### src/rtl/friscv_pkg.sv
// Shared types and constants for the friscv instruction fetch slice.
// Optional misaligned-redirect trapping is selected by FRISCV_FETCH_MISALIGN_TRAP_EN.
package friscv_pkg;

  localparam int ARCH            = 32;
  localparam int ARCH_BYTES      = ARCH / 8;
  localparam int INSTR_BYTES     = ARCH_BYTES;
  localparam int IMEM_ADDR_WIDTH = 32;

  typedef enum logic [1:0] {
    IDLE  = 2'd0,
    RUN   = 2'd1,
    FLUSH = 2'd2
  } fetch_state_e;

  typedef struct packed {
    logic [ARCH-1:0] instr;
    logic [ARCH-1:0] pc;
  } fetch_entry_t;

  // Fetch is word granular, so the byte-offset bits of a target are dropped.
  function automatic logic [ARCH-1:0] word_align(input logic [ARCH-1:0] addr);
    return addr & ~ARCH'(INSTR_BYTES - 1);
  endfunction

endpackage

### src/rtl/friscv_fetch_if.sv
// Instruction-memory read port: request/address out, data back one cycle later.
// Shared by the fetch unit (master) and the memory (slave); FRISCV_FETCH_MISALIGN_TRAP_EN does not affect it.
interface friscv_fetch_if;
  import friscv_pkg::*;

  logic                       req;
  logic [IMEM_ADDR_WIDTH-1:0] addr;
  logic [ARCH-1:0]            rdata;

  modport master (output req, output addr, input rdata);
  modport slave  (input req, input addr, output rdata);

endinterface

### src/rtl/friscv_fetch_skid.sv
// One-entry skid buffer catching a fetch response that arrives while decode is stalled.
// Identical in every build; FRISCV_FETCH_MISALIGN_TRAP_EN only changes the parent.
module friscv_fetch_skid
  import friscv_pkg::*;
(
  input  logic         clk,
  input  logic         rst,
  input  logic         push,
  input  logic         pop,
  input  logic         clear,
  input  fetch_entry_t push_entry,
  output fetch_entry_t pop_entry,
  output logic         full
);

  // NOTE: sequential state uses non-blocking assignments so every flop
  // samples pre-edge values regardless of block evaluation order.
  always_ff @(posedge clk) begin
    if (rst || clear) begin
      full <= 1'b0;
    end else if (push) begin
      full <= 1'b1;
    end else if (pop) begin
      full <= 1'b0;
    end
  end

  // NOTE: the payload is qualified by 'full', so it carries no reset and
  // can map onto plain datapath flops.
  always_ff @(posedge clk) begin
    if (push) begin
      pop_entry <= push_entry;
    end
  end

endmodule

### src/rtl/friscv_fetch.sv
// Instruction fetch: sequential word fetch with redirect, decode stall and a 1-entry skid.
// Define FRISCV_FETCH_MISALIGN_TRAP_EN to add misalign_o and block fetch on misaligned redirects.
module friscv_fetch
  import friscv_pkg::*;
#(
  parameter logic [ARCH-1:0] RESET_PC = 32'h0000_0000
) (
  input  logic             clk,
  input  logic             rst,
  input  logic             stall_i,
  input  logic             redirect_i,
  input  logic [ARCH-1:0]  redirect_pc_i,
  friscv_fetch_if.master   imem,
  output logic [ARCH-1:0]  instr_o,
  output logic [ARCH-1:0]  pc_o,
  output logic             valid_o
`ifdef FRISCV_FETCH_MISALIGN_TRAP_EN
  ,
  output logic             misalign_o
`endif
);

  fetch_state_e    state_q;
  logic [ARCH-1:0] pc_q;
  logic [ARCH-1:0] tag_q;
  logic            inflight_q;
  logic            misalign_q;
  logic            redirect_misaligned;
  logic            fetch_en;
  logic            skid_full;
  logic            skid_push;
  logic            skid_pop;
  fetch_entry_t    skid_entry;
  fetch_entry_t    resp_entry;

`ifdef FRISCV_FETCH_MISALIGN_TRAP_EN
  assign redirect_misaligned = redirect_i && (redirect_pc_i[1:0] != 2'b00);
  assign misalign_o          = misalign_q;

  // A misaligned target parks the fetcher until software redirects again.
  always_ff @(posedge clk) begin
    if (rst) begin
      misalign_q <= 1'b0;
    end else if (redirect_i) begin
      misalign_q <= redirect_misaligned;
    end
  end
`else
  assign redirect_misaligned = 1'b0;
  assign misalign_q          = 1'b0;
`endif

  // New requests only when nothing is parked in the skid, so order is kept.
  assign fetch_en = !rst && (state_q == RUN || state_q == FLUSH) && !stall_i
                    && !skid_full && !misalign_q;

  assign imem.req  = fetch_en;
  assign imem.addr = pc_q[IMEM_ADDR_WIDTH-1:0];

  assign resp_entry = '{instr: imem.rdata, pc: tag_q};
  assign skid_push  = inflight_q && stall_i && !redirect_i;
  assign skid_pop   = skid_full && !stall_i && !redirect_i;

  friscv_fetch_skid u_skid (
    .clk        (clk),
    .rst        (rst),
    .push       (skid_push),
    .pop        (skid_pop),
    .clear      (redirect_i),
    .push_entry (resp_entry),
    .pop_entry  (skid_entry),
    .full       (skid_full)
  );

  always_ff @(posedge clk) begin
    if (rst) begin
      state_q    <= IDLE;
      pc_q       <= RESET_PC;
      tag_q      <= '0;
      inflight_q <= 1'b0;
      valid_o    <= 1'b0;
      instr_o    <= '0;
      pc_o       <= '0;
    end else begin
      unique case (state_q)
        IDLE:    state_q <= RUN;
        RUN:     if (redirect_i) state_q <= FLUSH;
        FLUSH:   if (!redirect_i) state_q <= RUN;
        default: state_q <= IDLE;
      endcase

      // Redirect kills whatever is returning this cycle.
      inflight_q <= fetch_en && !redirect_i;
      if (fetch_en) begin
        tag_q <= pc_q;
      end

      if (redirect_i) begin
        pc_q    <= word_align(redirect_pc_i);
        valid_o <= 1'b0;
        if (redirect_misaligned) begin
          pc_o <= redirect_pc_i;
        end
      end else begin
        if (fetch_en) begin
          pc_q <= pc_q + ARCH'(INSTR_BYTES);
        end
        if (!stall_i) begin
          if (skid_full) begin
            valid_o <= 1'b1;
            instr_o <= skid_entry.instr;
            pc_o    <= skid_entry.pc;
          end else if (inflight_q) begin
            valid_o <= 1'b1;
            instr_o <= resp_entry.instr;
            pc_o    <= resp_entry.pc;
          end else begin
            valid_o <= 1'b0;
          end
        end
      end
    end
  end

endmodule

### src/flat_wrapper.sv
// flat-port wrapper written by rule: the top's interface ports become plain ports
module friscv_fetch_flat import friscv_pkg::*;
#(
  parameter logic [ARCH-1:0] RESET_PC = 32'h0000_0000
)
  (clk, rst, stall_i, redirect_i, redirect_pc_i, instr_o, pc_o, valid_o, imem_req, imem_addr, imem_rdata);
  friscv_fetch_if imem_i ();
  input  logic clk;
  input  logic rst;
  input  logic stall_i;
  input  logic redirect_i;
  input  logic [ARCH-1:0] redirect_pc_i;
  output logic [ARCH-1:0] instr_o;
  output logic [ARCH-1:0] pc_o;
  output logic valid_o;
  output wire logic [$bits(imem_i.req)-1:0] imem_req;
  output wire logic [$bits(imem_i.addr)-1:0] imem_addr;
  input wire logic [$bits(imem_i.rdata)-1:0] imem_rdata;
  assign imem_req = imem_i.req;
  assign imem_addr = imem_i.addr;
  assign imem_i.rdata = imem_rdata;
  friscv_fetch #(.RESET_PC(RESET_PC)) u_core (.clk(clk), .rst(rst), .stall_i(stall_i), .redirect_i(redirect_i), .redirect_pc_i(redirect_pc_i), .imem(imem_i), .instr_o(instr_o), .pc_o(pc_o), .valid_o(valid_o));
endmodule
### config.mk
export PLATFORM = ihp-sg13g2
export DESIGN_NAME = friscv_fetch_flat
export DESIGN_NICKNAME = d
export VERILOG_FILES = /design/src/rtl/friscv_pkg.sv /design/src/rtl/friscv_fetch_if.sv /design/src/rtl/friscv_fetch_skid.sv /design/src/rtl/friscv_fetch.sv /design/src/flat_wrapper.sv
export SDC_FILE = /design/constraint.sdc
export NUM_CORES = 1
export LEC_CHECK = 0
export BUFFER_PORTS_ARGS = -buffer_cell sg13g2_buf_2
export CAP_MARGIN = 25
export CORE_MARGIN = 20
export CORE_UTILIZATION = 50
export CTS_CLUSTER_DIAMETER = 30
export DETAILED_ROUTE_END_ITERATION = 8
export PLACE_DENSITY = 0.74
export SYNTH_ARGS = -nofsm -noshare
export SYNTH_HDL_FRONTEND = slang
export SYNTH_SLANG_ARGS = --single-unit
### constraint.sdc
create_clock -name clk -period 2.73 [get_ports clk]
set_input_delay 0.273 -clock clk [delete_from_list [all_inputs] [get_ports clk]]
set_output_delay 0.273 -clock clk [all_outputs]
set_load 0.02 [all_outputs]
==> key figures, run 1 <==
Place
  • Final GP Congestion: 0.556
  • Placed insts: roughly 1300
  • Dpl hpwl: 24100 um
  • IO Port Bufs: 159

Routing
  • Highest metal used: Metal4
  • DRT Metal2 WL: 15400 um
  • Number of iterations in the first detailed-routing pass: 4
  • ANT nets after route: 0
  • DRC errors left: 0
  • Per-cell routed wire length: ~22 um
  • Post-Route WL: 30500 um
  • WL Metal4: 335 um
  • Initial drt markers: 254
  • Routed via count: 7125
  • Vias per Instance: approximately 5.2
  • WL Metal3: 14700 um

Yosys
  • Area of the mapped netlist: 16500 um2
  • Post-synthesis sequential area ratio: 0.562
  • Netlist cell types: 37
  • Cell count after synthesis: 938
  • Post-Syn Area per Cell: 17.6 um2
  • Flops & latches, synth: 189
  • Synthesis Warnings: 1
  • Most used DFF post-synth: dfrbpq_1

Floorplan
  • Core Area: 32100 um2
  • Overall die height: around 220 um
  • Full die area: approximately 49000 um2
  • Die Width: between 200 and 250 um
  • Top Ports: 166
  • Initial Utilization: 0.513
  • Row count: 47
  • # Taps: 0

STA
  • Final setup violation count: 0
  • Hold Fails Final Rpt: 0
  • RSZ-0062 raised after global routing: no
  • Max-fanout violation count: 1
  • Slew HR: 0.801
  • Worst Clk Skew: ~5.8 ps
  • Slew @ Worst Pin: around 500 ps
  • Max Slew Vio Count: 0
  • Highest clock rate: 543 MHz
  • Fin crit share: 0.675
  • Setup tns final: 0 ps
  • Period minus WS final: 1840 ps

Finish
  • Leading cell types in the layout, fill and taps excluded: dfrbpq_1 (189), tiehi (189), a21oi_1 (168), buf_2 (160), nor2_1 (156)
  • Final Non-Filler Cells: 1358
  • Reg area: 9260 um2
  • Nets: 1425
  • Footprint of the multi-input gates: 6420 um2
  • Fillers: 1638
  • Antenna Cells: 0
  • Area delta synth->final: 26.3%
  • Share of cells above drive strength 1: 0.160

Power
  • Pleak: 821 nW
  • Pwr per Cell Area: 333 nW/um2
  • Worst ir drop on vdd: 4090 uV

Outcome
  • Outcome: finished with violations
  • Failing checks: fanout limit

Clock tree
  • Clock Path Buffers: 3
  • H-tree depth: 5
  • Post-CTS setup buffers: 0
  • Clock sink count: 189
  • Clock Pin Slew Worst Setup and Hold Paths: 30 ps
  • Inserted Clock Buffers: 49
  • Root Buffer: buf_8
  • CTS tree: built
  • Clock Latency Late Sink: 370 ps
  • Hold Buf Count CTS: 0
  • Post-CTS Resized: 0

Worst setup path
  • CP Max Fanout: 8
  • FF-to-FF Start: u_core.u_skid.full$_SDFFE_PP0P_
  • CP startpoint: u_core.state_q[0]$_SDFFE_PP0P_
  • Register-to-Register Path Depth: 12
  • Worst setup SP type: register
  • Worst Path Class, Setup: reg2out
  • Crit end category: output pin
  • Critical path required time: 2460 ps
  • R2R Setup Slk: 910 ps
  • Worst r2r dst: u_core.instr_o[9]$_SDFFE_PP0P_
  • Arrival @ worst endpoint: roughly 1600 ps
  • End point of the critical path: imem_req

Global routing
  • Grt ovf: 0
  • Total track usage: 0.0835
  • Pin count of the biggest net entering global routing: 17
  • Antenna violations before repair: 0
  • Vias in the first global route: roughly 7700
  • First-pass GRT wire length: 48200 um

Flow run
  • Maxcap violations: 0

Worst hold path
  • Hold WC Path Type: in2reg
## critical path, cell delays in order, from the launching register on
cell and delay, ps:
dfrbpq_1 230, xor2_1 210, nand3_1 220, inv_1 180, buf_1 210, buf_2 150
## per-layer routing
metal   GRT usage  vias to the layer above
Metal1          -                     3946
Metal5          0                        -
Metal2      0.193                     3099
Metal4          0                        0
Metal3      0.146                       80
## synthesized netlist by cell type, types with 3 or more instances
master	n	area share
a21oi_1	168	0.092
and2_1	3	0.0017
and3_1	4	0.0031
and4_1	6	0.0053
buf_1	50	0.022
buf_2	23	0.013
buf_4	4	0.0035
dfrbpq_1	189	0.56
inv_1	11	0.0036
mux2_1	72	0.079
nand2_1	76	0.033
nand3_1	12	0.0066
nand4_1	8	0.0053
nor2_1	156	0.069
nor2b_1	70	0.039
nor3_1	19	0.010
nor4_1	15	0.0099
o21ai_1	10	0.0055
or2_1	3	0.0017
or3_1	4	0.0031
xnor2_1	11	0.0097
## how the worst min path moves through the flow
stage / slack (ps) / cells after the start / end / from
after floorplan: 290 / 2 / u_core.tag_q[10]$_SDFFE_PP0P_ / u_core.tag_q[10]$_SDFFE_PP0P_
after global placement: 290 / 2 / u_core.pc_o[17]$_SDFFE_PP0P_ / u_core.pc_o[17]$_SDFFE_PP0P_
after detailed placement: 300 / 2 / u_core.pc_o[11]$_SDFFE_PP0P_ / u_core.pc_o[11]$_SDFFE_PP0P_
after CTS: 40 / 2 / u_core.imem.addr[17]$_SDFFE_PP0P_ / rst
after global routing: 40 / 2 / u_core.imem.addr[17]$_SDFFE_PP0P_ / rst
final: 70 / 2 / u_core.imem.addr[17]$_SDFFE_PP0P_ / rst
## final cells by class
class / instances / area share
clock inverter: 3 / 0.000784
timing repair buffer: 257 / 0.104
inverter: 12 / 0.00322
tie: 193 / 0.0673
multi-input combinational: 655 / 0.308
clock buffer: 49 / 0.0722
sequential: 189 / 0.445
## sequential cells by signal (all words and copies together), names as in the netlist
| signal | cells |
|---|---|
| u_core.inflight_q | 1 |
| u_core.u_skid.pop_entry | 62 |
| u_core.imem.addr | 30 |
| u_core.state_q | 2 |
| u_core.pc_o | 30 |
| u_core.tag_q | 30 |
| u_core.u_skid.full | 1 |
| u_core.instr_o | 32 |
| u_core.valid_o | 1 |
## cell families (layout without fill, tap and decap cells)
family | count (synthesis) | in the layout | synth area share
AND/OR/NAND/NOR | 388 | 388 | 0.198
flip-flops | 189 | 189 | 0.562
AO/OA/AOI/OAI | 182 | 182 | 0.101
buffers and inverters | 92 | 321 | 0.0479
multiplexers | 72 | 72 | 0.0792
XOR/XNOR | 13 | 13 | 0.0114
other | 2 | 193 | 0.000880
## stage by stage
stage | hold WS (ps) | util | cell area (um2) | setup slack (ps) | power [mW]
after floorplan | 285 | - | 17900 | 1400 | 4.26
after global placement | 292 | 0.600 | 19300 | 966 | 4.37
after detailed placement | 296 | 0.600 | 19300 | 940 | 4.38
after CTS | 42.6 | 0.648 | 20800 | 849 | 6.97
after global routing | 43.1 | 0.648 | 20800 | 673 | 7.15
final | 66.0 | 0.648 | 20800 | 888 | 6.93
## power by group
group	internal (mW)	switching, mW	total (mW)
Clock	1.74	0.832	2.57
Combinational	0.155	0.175	0.330
Sequential	3.95	0.0718	4.03
Total	5.85	1.08	6.93
(Power assumes the default switching activity.)
==> run 2: changes to the inputs <==
--- a/config.mk
+++ b/config.mk
@@ -11,7 +11,7 @@
 export CORE_UTILIZATION = 50
 export CTS_CLUSTER_DIAMETER = 30
 export DETAILED_ROUTE_END_ITERATION = 8
-export PLACE_DENSITY = 0.74
+export PLACE_DENSITY = 0.77
 export SYNTH_ARGS = -nofsm -noshare
 export SYNTH_HDL_FRONTEND = slang
 export SYNTH_SLANG_ARGS = --single-unit
==> constraint.sdc (replaced) <==
create_clock -name clk -period 1.6 [get_ports clk]
set_input_delay 0.16 -clock clk [delete_from_list [all_inputs] [get_ports clk]]
set_output_delay 0.16 -clock clk [all_outputs]
set_load 0.02 [all_outputs]
==> key figures, run 2 (synthesis results as in run 1) <==
Power
  • Worst ir drop on vdd: 6990 uV (+71%)
  • Pwr per Cell Area: 545 nW/um2 (+64%)
  • Pleak: 786 nW (-4.3%)
  • Pwr Total: 12.0 mW (+73%)

Worst setup path
  • Crit end category: register
  • Critical path required time: 1830 ps (-630 ps)
  • Worst setup SP type: register
  • Arrival @ worst endpoint: 1740 ps (+170 ps)
  • Register-to-Register Path Depth: 7 (-5)
  • CP Max Fanout: 8 (unchanged)
  • Worst Path Class, Setup: reg2reg

Floorplan
  • Top Ports: 166 (unchanged)
  • Initial Utilization: 0.513 (unchanged)
  • Row count: 47 (unchanged)
  • Overall die height: 222 um (unchanged)
  • # Taps: 0 (unchanged)
  • Die Width: 222 um (unchanged)
  • Full die area: 49100 um2 (unchanged)
  • Core Area: 32100 um2 (unchanged)

STA
  • Fin crit share: 0.941
  • Worst hold margin: 25.4 ps (-40.6 ps)
  • Highest clock rate: 664 MHz
  • Max Slew Vio Count: 0 (unchanged)
  • Period minus WS final: 1510 ps
  • Slew HR: 0.903 (+0.102)
  • RSZ-0062 raised after global routing: no
  • Final setup violation count: 0 (unchanged)
  • Hold Fails Final Rpt: 0 (unchanged)
  • Setup tns final: 0 ps (unchanged)
  • Worst Clk Skew: 4.71 ps (-1.13 ps)
  • Max-fanout violation count: 1 (unchanged)
  • Slew @ Worst Pin: 243 ps (-256 ps)

Global routing
  • Pin count of the biggest net entering global routing: 17 (unchanged)
  • Total track usage: 0.0891 (+0.00569)
  • Vias in the first global route: 7925 (+3.3%)
  • Grt ovf: 0 (unchanged)
  • First-pass GRT wire length: 51600 um (+7.1%)
  • Antenna violations before repair: 0 (unchanged)

Finish
  • Area delta synth->final: 33.1%
  • Flip-flop count of the largest register after layout: 62 (unchanged)
  • Largest regs: u_core.u_skid.pop_entry: 62 flops, u_core.instr_o: 32 flops
  • Final core occ: 0.682 (+0.0346)
  • Nets: 1501 (+5.3%)
  • Reg with most FFs: u_core.u_skid.pop_entry
  • Antenna Cells: 0 (unchanged)
  • Fillers: 1515 (-7.5%)
  • Leading cell types in the layout, fill and taps excluded: dfrbpq_1 (189), tiehi (189), a21oi_1 (168), buf_2 (165), nor2_1 (156)
  • Share of cells above drive strength 1: 0.158 (-0.00150)

Flow run
  • Maxcap violations: 0 (unchanged)

Routing
  • Post-Route WL: 32600 um (+6.9%)
  • DRT Metal2 WL: 17400 um (+13%)
  • Per-cell routed wire length: 22.7 um (+1.2%)
  • ANT nets after route: 0 (unchanged)
  • DRC errors left: 0 (unchanged)
  • Vias per Instance: 5.20 (-0.82%)
  • Routed via count: 7462 (+4.7%)
  • Initial drt markers: 309 (+22%)
  • WL Metal4: 313 um (-6.6%)
  • Number of iterations in the first detailed-routing pass: 4 (unchanged)
  • WL Metal3: 14900 um (+1.1%)

Worst hold path
  • Hold WC Path Type: in2reg
  • WHS Path Cells: 3 (+1)

Clock tree
  • Clock sink count: 189 (unchanged)
  • Clock Pin Slew Worst Setup and Hold Paths: 30 ps (about the same)
  • Clock Path Buffers: 3 (unchanged)
  • H-tree depth: 5 (unchanged)
  • Clock Latency Late Sink: 370 ps (about the same)
  • Inserted Clock Buffers: 49 (unchanged)
  • CTS tree: built
  • Root Buffer: buf_8

Outcome
  • Failing checks: fanout limit
  • Outcome: finished with violations

Place
  • Dpl hpwl: 24000 um (about the same)
  • Final GP Congestion: 0.558 (+0.32%)
  • IO Port Bufs: 159 (unchanged)
[run 2: changes by cell type in the layout (fill, tap and decap cells not counted)]
| cell | change |
|---|---|
| buf_4 | +3 |
| buf_2 | +5 |
| dlygate4sd3_1 | +58 |
| inv_1 | -1 |
| inv_2 | +1 |
| or3_2 | +1 |
| or3_1 | -1 |
| buf_1 | +10 |
[run 2: power breakdown]
group          switching [mW]  internal (mW)
registers               0.115           6.75
logic                   0.331          0.345
clock network            1.45           2.97
[run 2: final timing paths]
kind                                          start                                 to  slack (ps)
setup / recovery  u_core.imem.addr[20]$_SDFFE_PP0P_  u_core.imem.addr[31]$_SDFFE_PP0P_          90
hold / removal                    redirect_pc_i[22]  u_core.imem.addr[22]$_SDFFE_PP0P_          30
setup reg to reg  u_core.imem.addr[20]$_SDFFE_PP0P_  u_core.imem.addr[31]$_SDFFE_PP0P_          90
hold reg to reg        u_core.pc_o[22]$_SDFFE_PP0P_       u_core.pc_o[22]$_SDFFE_PP0P_         300
[run 2: per-stage QoR]
step | instance area (um2) | setup WS, ps | cells
6_report | 21900 | 93.6 | 1434
5_1_grt | 21900 | 21.5 | 1434
4_1_cts | 21900 | 74.7 | 1433
3_5_place_dp | 19400 | 93.3 | 1322
3_3_place_gp | 19400 | 144 | 1322
2_1_floorplan | 17900 | 269 | 1129
[run 2: metal layers]
metal	track usage	part of all wire	vias to the layer above
Metal5	0	0	-
Metal4	0.000362	0.0096	0
Metal3	0.144	0.46	72
Metal2	0.220	0.53	3284
Metal1	-	-	4106
[run 2: critical path, cell delays in order, from the launching register on]
cell and delay [ps]:
dfrbpq_1 270, and4_1 230, nand4_1 170, buf_2 150, buf_1 90, nor3_1 180
a21oi_1 140, nor4_2 140
[run 2: final cells by class]
type                       count  area (um2)  area share
sequential                   189        9260       0.422
tie                          193        1400      0.0638
clock buffer                  49        1500      0.0686
timing repair buffer         333        3260       0.149
inverter                      12        68.9     0.00314
multi-input combinational    655        6420       0.293
clock inverter                 3        16.3    0.000744
[run 2: timing repair]
action,CTS,global route
hold endpoints to repair,58,0
setup buffers,1,1
setup endpoints to repair,1,26
hold buffers,58,0
pin swaps,1,1
gates cloned,0,0
gates resized for setup,1,4
==> run 3: changes to the inputs <==
--- a/config.mk
+++ b/config.mk
@@ -9,6 +9,7 @@
 export CAP_MARGIN = 25
 export CORE_MARGIN = 20
 export CORE_UTILIZATION = 50
+export CTS_BUF_LIST = sg13g2_buf_8
 export CTS_CLUSTER_DIAMETER = 30
 export DETAILED_ROUTE_END_ITERATION = 8
 export PLACE_DENSITY = 0.77
==> key figures, run 3 (synthesis results as in run 1) <==
Outcome
  • Outcome: finished with violations
  • Failing checks: fanout limit

Routing
  • Vias per Instance: 5.22 (+0.39%)
  • WL Metal3: 14500 um (-2.3%)
  • ANT nets after route: 0 (unchanged)
  • Initial drt markers: 294 (-4.9%)
  • DRC errors left: 0 (unchanged)
  • Per-cell routed wire length: 22.2 um (-2.5%)
  • Number of iterations in the first detailed-routing pass: 4 (unchanged)
  • DRT Metal2 WL: 15600 um (-10%)
  • Routed via count: 7188 (-3.7%)
  • Post-Route WL: 30500 um (-6.4%)
  • WL Metal4: 325 um (+3.8%)

STA
  • Slew HR: 0.901 (-0.00202)
  • Slew @ Worst Pin: 248 ps (+5.07 ps)
  • Highest clock rate: 663 MHz (about the same)
  • Worst setup margin: 92.3 ps (-1.36 ps)
  • RSZ-0062 raised after global routing: no
  • Max-fanout violation count: 1 (unchanged)
  • Period minus WS final: 1510 ps (+1.36 ps)
  • Max Slew Vio Count: 0 (unchanged)
  • Setup tns final: 0 ps (unchanged)
  • Final setup violation count: 0 (unchanged)
  • Worst Clk Skew: 9.33 ps (+4.62 ps)
  • Hold Fails Final Rpt: 0 (unchanged)
  • Fin crit share: 0.942 (about the same)

Global routing
  • Grt ovf: 0 (unchanged)
  • Antenna violations before repair: 0 (unchanged)
  • Total track usage: 0.0842 (-0.00495)
  • Metal4 usage: 0 (-0.000362)
  • Metal3 Usage GRT: 0.143 (-0.000987)
  • GR Layer Usage Metal2: 0.199 (-0.0209)
  • Vias in the first global route: 7623 (-3.8%)
  • First-pass GRT wire length: 48700 um (-5.7%)
  • Top Usage Layer GRT: Metal2
  • Pin count of the biggest net entering global routing: 17 (unchanged)

Worst setup path
  • Worst Path Class, Setup: reg2reg
  • R2R Setup Slk: 90 ps (about the same)
  • CP Max Fanout: 8 (unchanged)
  • Worst r2r dst: u_core.imem.addr[31]$_SDFFE_PP0P_
  • FF-to-FF Start: u_core.imem.addr[20]$_SDFFE_PP0P_
  • CP startpoint: u_core.imem.addr[20]$_SDFFE_PP0P_
  • Critical path required time: 1770 ps (-60 ps)
  • Register-to-Register Path Depth: 7 (unchanged)
  • Arrival @ worst endpoint: 1680 ps (-60 ps)
  • End point of the critical path: u_core.imem.addr[31]$_SDFFE_PP0P_
  • Worst setup SP type: register
  • Crit end category: register

Clock tree
  • Clock sink count: 189 (unchanged)
  • CTS tree: built
  • H-tree depth: 5 (unchanged)
  • Clock Path Buffers: 3 (unchanged)
  • Inserted Clock Buffers: 49 (unchanged)
  • Root Buffer: buf_8
  • Clock Latency Late Sink: 310 ps (-60 ps)
  • Clock Pin Slew Worst Setup and Hold Paths: 30 ps (about the same)

Power
  • Pwr Total: 11.0 mW (-8.0%)
  • Worst ir drop on vdd: 6590 uV (-5.7%)
  • Pwr per Cell Area: 533 nW/um2 (-2.2%)
  • Pleak: 821 nW (+4.5%)

Floorplan
  • Initial Utilization: 0.513 (unchanged)
  • Core Area: 32100 um2 (unchanged)
  • Overall die height: 222 um (unchanged)
  • # Taps: 0 (unchanged)
  • Top Ports: 166 (unchanged)
  • Full die area: 49100 um2 (unchanged)
  • Row count: 47 (unchanged)
  • Die Width: 222 um (unchanged)

Finish
  • Antenna Cells: 0 (unchanged)
  • Leading cell types in the layout, fill and taps excluded: dfrbpq_1 (189), tiehi (189), a21oi_1 (168), buf_2 (165), nor2_1 (156)
  • Largest regs: u_core.u_skid.pop_entry: 62 flops, u_core.instr_o: 32 flops
  • Nets: 1443 (-3.9%)
  • Area delta synth->final: 25.2%
  • Reg with most FFs: u_core.u_skid.pop_entry
  • Flip-flop count of the largest register after layout: 62 (unchanged)
  • Share of cells above drive strength 1: 0.165 (+0.00667)

Place
  • DP Worst Slack: 93.3 ps (unchanged)
  • Final GP Congestion: 0.558 (unchanged)
  • Dpl hpwl: 24000 um (unchanged)
  • IO Port Bufs: 159 (unchanged)

Worst hold path
  • Hold WC Path Type: in2reg
  • WHS Path Cells: 3 (unchanged)

Flow run
  • Maxcap violations: 0 (unchanged)
-- run 3: power by group --
group,internal [mW],switching [mW],total (mW)
combinational,0.269,0.309,0.579
clock,2.25,1.32,3.57
sequential,6.75,0.115,6.86
total,9.26,1.74,11.0
-- run 3: timing repair --
action	4_1_cts	5_1_grt
pin swaps	0	2
setup endpoints to repair	1	25
setup buffers	0	2
hold buffers	0	0
gates resized for setup	1	4
-- run 3: how the worst min path moves through the flow --
stage | slack, ps | endpoint | from
2_1_floorplan | 270 | u_core.imem.addr[2]$_SDFFE_PP0P_ | redirect_pc_i[2]
3_3_place_gp | 290 | u_core.instr_o[26]$_SDFFE_PP0P_ | u_core.instr_o[26]$_SDFFE_PP0P_
3_5_place_dp | 300 | u_core.pc_o[22]$_SDFFE_PP0P_ | u_core.pc_o[22]$_SDFFE_PP0P_
4_1_cts | 6 | u_core.imem.addr[3]$_SDFFE_PP0P_ | redirect_pc_i[3]
5_1_grt | 2 | u_core.imem.addr[2]$_SDFFE_PP0P_ | redirect_pc_i[2]
6_report | 30 | u_core.imem.addr[3]$_SDFFE_PP0P_ | redirect_pc_i[3]
-- run 3: routing by layer --
metal,vias up,part of all wire
Metal5,-,0
Metal4,0,0.011
Metal3,85,0.48
Metal2,3111,0.51
Metal1,3992,-
-- run 3: area by class of cell --
cell class                      instances  area, um2
Clock inverter                          3       16.3
Sequential cell                       189       9260
Fill cell                            1677      11500
Multi-Input combinational cell        655       6420
Inverter                               12       68.9
Tie cell                              193       1400
Timing Repair Buffer                  275       2320
Clock buffer                           49       1160
-- run 3: metrics by stage --
step | util | cell area (um2) | cells | hold slack [ps]
after detailed placement | 0.605 | 19400 | 1322 | 296
after global routing | 0.642 | 20600 | 1376 | 1.83
after global placement | 0.605 | 19400 | 1322 | 292
after CTS | 0.641 | 20600 | 1374 | 6.13
final | 0.642 | 20600 | 1376 | 25.9
after floorplan | - | 17900 | 1129 | 270
-- run 3: worst max-delay path, cell delays in order, from the launching register on --
cell and delay, ps:
dfrbpq_1 270, and4_1 230, nand4_1 170, buf_2 150, buf_1 90, nor3_1 170, a21oi_1 140, nor4_2 140
